**config.mk**
```make
export PLATFORM = ihp-sg13g2
export DESIGN_NAME = trig_rx_monitor
export DESIGN_NICKNAME = d
export VERILOG_FILES = /design/src/rtl/trig_pkg.sv /design/src/rtl/trig_sync_edge.sv /design/src/rtl/trig_rx_monitor.sv
export SDC_FILE = /design/constraint.sdc
export NUM_CORES = 1
export LEC_CHECK = 0
export ABC_CLOCK_PERIOD_IN_PS = 1700
export BUFFER_PORTS_ARGS = -buffer_cell sg13g2_buf_4
export CORE_MARGIN = 22
export CORE_UTILIZATION = 29
export DETAILED_ROUTE_END_ITERATION = 7
export PLACE_DENSITY_LB_ADDON = 0.25
export SLEW_MARGIN = 20
export SYNTH_ARGS = -nofsm -noshare
export SYNTH_HDL_FRONTEND = slang
export SYNTH_HIERARCHICAL = 1
export SYNTH_SLANG_ARGS = --single-unit
```
**constraint.sdc**
```tcl
create_clock -name I_clk_100mhz -period 1.7 [get_ports I_clk_100mhz]
set_input_delay 0.17 -clock I_clk_100mhz [delete_from_list [all_inputs] [get_ports I_clk_100mhz]]
set_output_delay 0.17 -clock I_clk_100mhz [all_outputs]
set_load 0.02 [all_outputs]
```
**src/rtl/trig_pkg.sv**
```systemverilog
//==============================================================================
// Module      : trig_pkg
// Description : Shared state encoding and synchroniser depth for the trigger
//               receive monitor.
// Revision    : 1.0 - initial release
//==============================================================================
`default_nettype none

package trig_pkg;

    // Number of flops between the asynchronous line and the level used by logic
    localparam int SYNC_DEPTH = 2;

    typedef logic [2:0] state_t;

    localparam state_t ST_IDLE  = 3'd0;
    localparam state_t ST_ARMED = 3'd1;
    localparam state_t ST_HIGH  = 3'd2;
    localparam state_t ST_LOW   = 3'd3;
    localparam state_t ST_DONE  = 3'd4;

endpackage : trig_pkg

`default_nettype wire

```
**src/rtl/trig_sync_edge.sv**
```systemverilog
//==============================================================================
// Module      : trig_sync_edge
// Description : Two-flop synchroniser plus one delay flop for edge detection.
// Revision    : 1.0 - initial release
//==============================================================================
`default_nettype none

module trig_sync_edge
    import trig_pkg::*;
(
    input  logic clk_i,
    input  logic rst_ni,
    input  logic async_i,
    output logic level_o,
    output logic rise_o,
    output logic fall_o
);

    logic [SYNC_DEPTH-1:0] sync_q;
    logic                  dly_q;

    always_ff @(posedge clk_i or negedge rst_ni) begin
        if (!rst_ni) begin
            sync_q <= '0;
            dly_q  <= 1'b0;
        end else begin
            sync_q <= {sync_q[SYNC_DEPTH-2:0], async_i};
            dly_q  <= sync_q[SYNC_DEPTH-1];
        end
    end

    // Rise and fall both come from the same pair of flops, so both edges
    // see identical latency and measured widths stay exact.
    assign level_o = sync_q[SYNC_DEPTH-1];
    assign rise_o  =  sync_q[SYNC_DEPTH-1] & ~dly_q;
    assign fall_o  = ~sync_q[SYNC_DEPTH-1] &  dly_q;

endmodule : trig_sync_edge

`default_nettype wire

```
**src/rtl/trig_rx_monitor.sv**
```systemverilog
//==============================================================================
// Module      : trig_rx_monitor
// Description : Measures one armed burst on the trigger input: pulse count,
//               last width, last period, glitch/stuck-high error, done strobe.
// Revision    : 1.0 - initial release
//==============================================================================
`default_nettype none

module trig_rx_monitor
    import trig_pkg::*;
#(
    parameter int CNT_W  = 32,
    parameter int MINW_W = 8
) (
    input  logic              I_clk_100mhz,
    input  logic              I_Rst_n,
    input  logic              I_Trig,
    input  logic              I_Arm,
    input  logic [CNT_W-1:0]  I_Timeout,
    input  logic [MINW_W-1:0] I_Min_Width,
    output logic [CNT_W-1:0]  O_Pulse_Cnt,
    output logic [CNT_W-1:0]  O_Width,
    output logic [CNT_W-1:0]  O_Period,
    output logic              O_Err,
    output logic              O_Busy,
    output logic              O_Done
);

    localparam logic [CNT_W-1:0] C_ONE = CNT_W'(1);

    function automatic logic [CNT_W-1:0] sat_inc(input logic [CNT_W-1:0] v);
        return (&v) ? v : v + C_ONE;
    endfunction

    logic trig_level;
    logic trig_rise;
    logic trig_fall;

    trig_sync_edge u_sync (
        .clk_i   (I_clk_100mhz),
        .rst_ni  (I_Rst_n),
        .async_i (I_Trig),
        .level_o (trig_level),
        .rise_o  (trig_rise),
        .fall_o  (trig_fall)
    );

    state_t            state_q,  state_d;
    logic [CNT_W-1:0]  width_q,  width_d;
    logic [CNT_W-1:0]  per_q,    per_d;
    logic [CNT_W-1:0]  gap_q,    gap_d;
    logic [CNT_W-1:0]  tmo_q,    tmo_d;
    logic [MINW_W-1:0] minw_q,   minw_d;
    logic [CNT_W-1:0]  cnt_q,    cnt_d;
    logic [CNT_W-1:0]  wid_q,    wid_d;
    logic [CNT_W-1:0]  prd_q,    prd_d;
    logic              err_q,    err_d;
    logic              busy_q,   busy_d;
    logic              done_q,   done_d;

    always_ff @(posedge I_clk_100mhz or negedge I_Rst_n) begin
        if (!I_Rst_n) begin
            state_q <= ST_IDLE;
            width_q <= '0;
            per_q   <= '0;
            gap_q   <= '0;
            tmo_q   <= '0;
            minw_q  <= '0;
            cnt_q   <= '0;
            wid_q   <= '0;
            prd_q   <= '0;
            err_q   <= 1'b0;
            busy_q  <= 1'b0;
            done_q  <= 1'b0;
        end else begin
            state_q <= state_d;
            width_q <= width_d;
            per_q   <= per_d;
            gap_q   <= gap_d;
            tmo_q   <= tmo_d;
            minw_q  <= minw_d;
            cnt_q   <= cnt_d;
            wid_q   <= wid_d;
            prd_q   <= prd_d;
            err_q   <= err_d;
            busy_q  <= busy_d;
            done_q  <= done_d;
        end
    end

    always_comb begin
        state_d = state_q;
        width_d = width_q;
        per_d   = per_q;
        gap_d   = gap_q;
        tmo_d   = tmo_q;
        minw_d  = minw_q;
        cnt_d   = cnt_q;
        wid_d   = wid_q;
        prd_d   = prd_q;
        err_d   = err_q;

        case (state_q)
            ST_IDLE: begin
                if (I_Arm) begin
                    cnt_d   = '0;
                    wid_d   = '0;
                    prd_d   = '0;
                    err_d   = 1'b0;
                    width_d = '0;
                    per_d   = '0;
                    gap_d   = '0;
                    tmo_d   = (I_Timeout == '0) ? C_ONE : I_Timeout;
                    minw_d  = I_Min_Width;
                    state_d = ST_ARMED;
                end
            end

            // A line already high at arm produces no rise here until it
            // has fallen and risen again.
            ST_ARMED: begin
                if (trig_rise) begin
                    width_d = C_ONE;
                    per_d   = C_ONE;
                    state_d = ST_HIGH;
                end
            end

            ST_HIGH: begin
                if (trig_fall) begin
                    if (width_q >= CNT_W'(minw_q)) begin
                        cnt_d = sat_inc(cnt_q);
                        wid_d = width_q;
                    end else begin
                        err_d = 1'b1;
                    end
                    gap_d   = C_ONE;
                    per_d   = sat_inc(per_q);
                    state_d = ST_LOW;
                end else if (trig_level && (width_q >= tmo_q)) begin
                    err_d   = 1'b1;
                    state_d = ST_DONE;
                end else if (trig_level) begin
                    width_d = sat_inc(width_q);
                    per_d   = sat_inc(per_q);
                end
            end

            ST_LOW: begin
                if (trig_rise) begin
                    prd_d   = per_q;
                    per_d   = C_ONE;
                    width_d = C_ONE;
                    state_d = ST_HIGH;
                end else if (gap_q >= tmo_q) begin
                    state_d = ST_DONE;
                end else begin
                    gap_d = sat_inc(gap_q);
                    per_d = sat_inc(per_q);
                end
            end

            ST_DONE: begin
                state_d = ST_IDLE;
            end

            default: begin
                state_d = ST_IDLE;
            end
        endcase

        // Flag outputs are registered from the next state so they line up
        // exactly with the state register.
        busy_d = (state_d == ST_ARMED) || (state_d == ST_HIGH) || (state_d == ST_LOW);
        done_d = (state_d == ST_DONE);
    end

    assign O_Pulse_Cnt = cnt_q;
    assign O_Width     = wid_q;
    assign O_Period    = prd_q;
    assign O_Err       = err_q;
    assign O_Busy      = busy_q;
    assign O_Done      = done_q;

endmodule : trig_rx_monitor

`default_nettype wire

```
==> run metrics <==
fraction of layout cells with a size suffix above 1 roughly 20%; worst slew pin tran ~350 ps; worst-path fanout max 4; number of cells on the critical path 13; DP Wirelength 49400 um; antenna-violating nets left 0; Mapped Area ~25000 um^2; pins over their fanout limit 0; # diodes 0; # H-tree levels 3; Max Freq 515 MHz; cell taking the most area after synthesis dfrbpq_1; Final Slew Violations 0; Worst Path Buf+Inv 3; RSZ-0062 raised after global routing yes; Post-Place Worst Slack -361 ps; cts bufs inserted 39; GRT overflow 0; nets@finish 2302; CP max-delay cell dfrbpq_2; Die Y 337 um; cell with the most instances after synthesis o21ai_1; status complete, but fails checks; period utilisation layout 114%; Clk Latency, worst-skew pair 260 ps; top cell type's share of synthesized area between 40% and 50%; die area 113000 um^2; CP top delay family simple AND/OR/NAND/NOR gates; 1st-pass router iterations 5; clk slew on worst S/H paths 20 ps; WP data required 1830 ps; wl on Metal2 roughly 31000 um; final std cells w/o fill 2258; # setup viols final 99; worst rel slew slack between 80% and 90%; worst path arrival time 2070 ps; Iteration-0 DRC Markers 571; Final WS setup -241 ps; nature of the critical path startpoint flip-flop; # Taps 0; cells on worst reg2reg path 13; gr usage total 7.04%; Metal4 WL 1440 um; I/O pins around 140; initial antenna violation count 0; vias in the first global route 13559; Area Overhead vs Synth 34.7%; post-layout minimum cycle time 1940 ps; Top FF cell, synth dfrbpq_1; first-pass GRT wire length 93600 um; worst-case clock buffer depth 3; Worst Setup SP width_q[12]; routability congestion estimate 0.502; Netlist cell types 34; site row count 77; register-to-register setup slack -240 ps; leading post-synthesis cells by cell area dfrbpq_1, o21ai_1, nand3_1; clk sinks 240; critical-path cell list and4_1, nand4_1, buf_4, nor3_2, nand4_1, nor4_2, and3_1, and2_1, nand3_1, buf_4, buf_1, o21ai_1, a21oi_2; DR DRC count 0; Clock Skew 7.55 ps; kind of critical path flip-flop to flip-flop; Cell Pwr Density 628 nW/um^2; reg-to-reg critical path endpoint width_q[26]; largest net degree at the start of global routing 9; Final Hold Viols 0; crit end category flip-flop; synth warn 4; placed cells 2156; maxcap violations 0; drt via density just under 6; reg-to-reg startpoint width_q[12]; Syn Inst Count 1678; Slowest Stage Delay on Critical Path 190 ps; Post-synth top cells o21ai_1, dfrbpq_1, inv_1; Initial Util 29.2%; Pleak about 3.4 uW; HP Class input port to flip-flop; Max VDD drop 13.7 mV; Mean Syn Cell Area 14.8 um^2; clk root buf buf_16; Setup TNS -17590 ps; area of the core 85100 um^2; Port-buffer cells 142; Post-Syn Nets 1722; highest metal used Metal4; Avg WL per Cell 27.8 um; CTS tree done; DR vias 13473; Pwr Total around 21000 uW; Total Wirelength around 63000 um; Metal3 WL 30300 um; CP Capture Point width_q[26]; Die W 337 um; number of synthesized register bits 240; register area share after synthesis 47.3%; failing checks setup timing
[cell type report]
cell class                      count  area [um^2]
Inverter                          153          833
Clock buffer                       41         1860
Fill cell                        5407        51600
Sequential cell                   240        11800
Multi-Input combinational cell   1113        11300
Timing Repair Buffer              711         7690
[worst min-delay path, stage by stage]
cell and delay [ps]:
buf_4 60, nand2_1 30, o21ai_1 40
[flip-flops by register name, indices dropped and copies added, names as in the netlist]
| name | flops |
|---|---|
| O_Pulse_Cnt | 32 |
| u_sync/sync_q | 2 |
| tmo_q | 32 |
| u_sync/dly_q | 1 |
| O_Width | 32 |
| per_q | 32 |
| minw_q | 8 |
| O_Busy | 1 |
| O_Done | 1 |
| state_q | 2 |
| width_q | 32 |
| gap_q | 32 |
| O_Err | 1 |
| O_Period | 32 |
[placed cells by master, fill, tap and decap left out, types with 15 or more instances in the layout]
cell type	synthesis	final
nand4_1	39	39
a21oi_1	102	74
or3_1	15	15
buf_4	8	167
dfrbpq_1	240	218
nor2_1	121	108
nand3_1	132	132
o21ai_1	280	280
mux2_1	36	36
nand2_1	75	61
buf_2	34	70
nor4_2	3	18
a21oi_2	1	29
nor3_1	33	24
a221oi_1	15	15
nor4_1	32	17
buf_16	0	54
xnor2_1	17	17
nand2b_1	45	44
dfrbpq_2	0	22
nor2b_1	44	35
and2_1	39	37
buf_1	123	418
inv_1	153	153
buf_8	7	42
[stage by stage]
stage	area [um^2]	hold WS, ps	util [%]
after global placement	29800	218	35.1
after detailed placement	29800	219	35.1
after global routing	33500	41.6	39.3
final	33500	80.9	39.3
after CTS	32500	39.2	38.2
after floorplan	25100	184	-
[how the worst min path moves through the flow]
stage,from,end,slack [ps],cells past startpoint
6_report,I_Timeout[21],tmo_q[21],80,3
5_1_grt,I_Timeout[24],tmo_q[24],40,3
4_1_cts,I_Timeout[21],tmo_q[21],40,3
3_5_place_dp,u_sync/sync_q[0],u_sync/sync_q[1],220,0
3_3_place_gp,u_sync/sync_q[0],u_sync/sync_q[1],220,0
2_1_floorplan,u_sync/sync_q[0],u_sync/sync_q[1],180,0
[power breakdown]
part	internal (uW)	switching (uW)
clock network	3510	1790
logic	3050	3140
registers	9000	510
[kinds of logic (layout without fill, tap and decap cells)]
group           after synthesis  count (layout)  share of synthesized area, %
simple gates                630             630                          23.2
compound gates              417             417                          15.8
buf+inv                     325             905                          9.32
flops                       240             240                          47.3
mux                          36              36                          2.63
xor+xnor                     30              30                          1.75
[timing repair]
item,4_1_cts,5_1_grt
gates resized for setup,83,110
setup buffers,48,31
setup endpoints to repair,162,165
pin swaps,94,84
hold buffers,1,0
hold endpoints to repair,1,0
[per-layer routing]
metal	GRT usage, %	vias to the layer above
Metal1	-	7076
Metal2	16.1	6153
Metal3	12.3	244
Metal4	0.0604	0
Metal5	0	-
No activity file was read; power rests on OpenSTA's default activity.
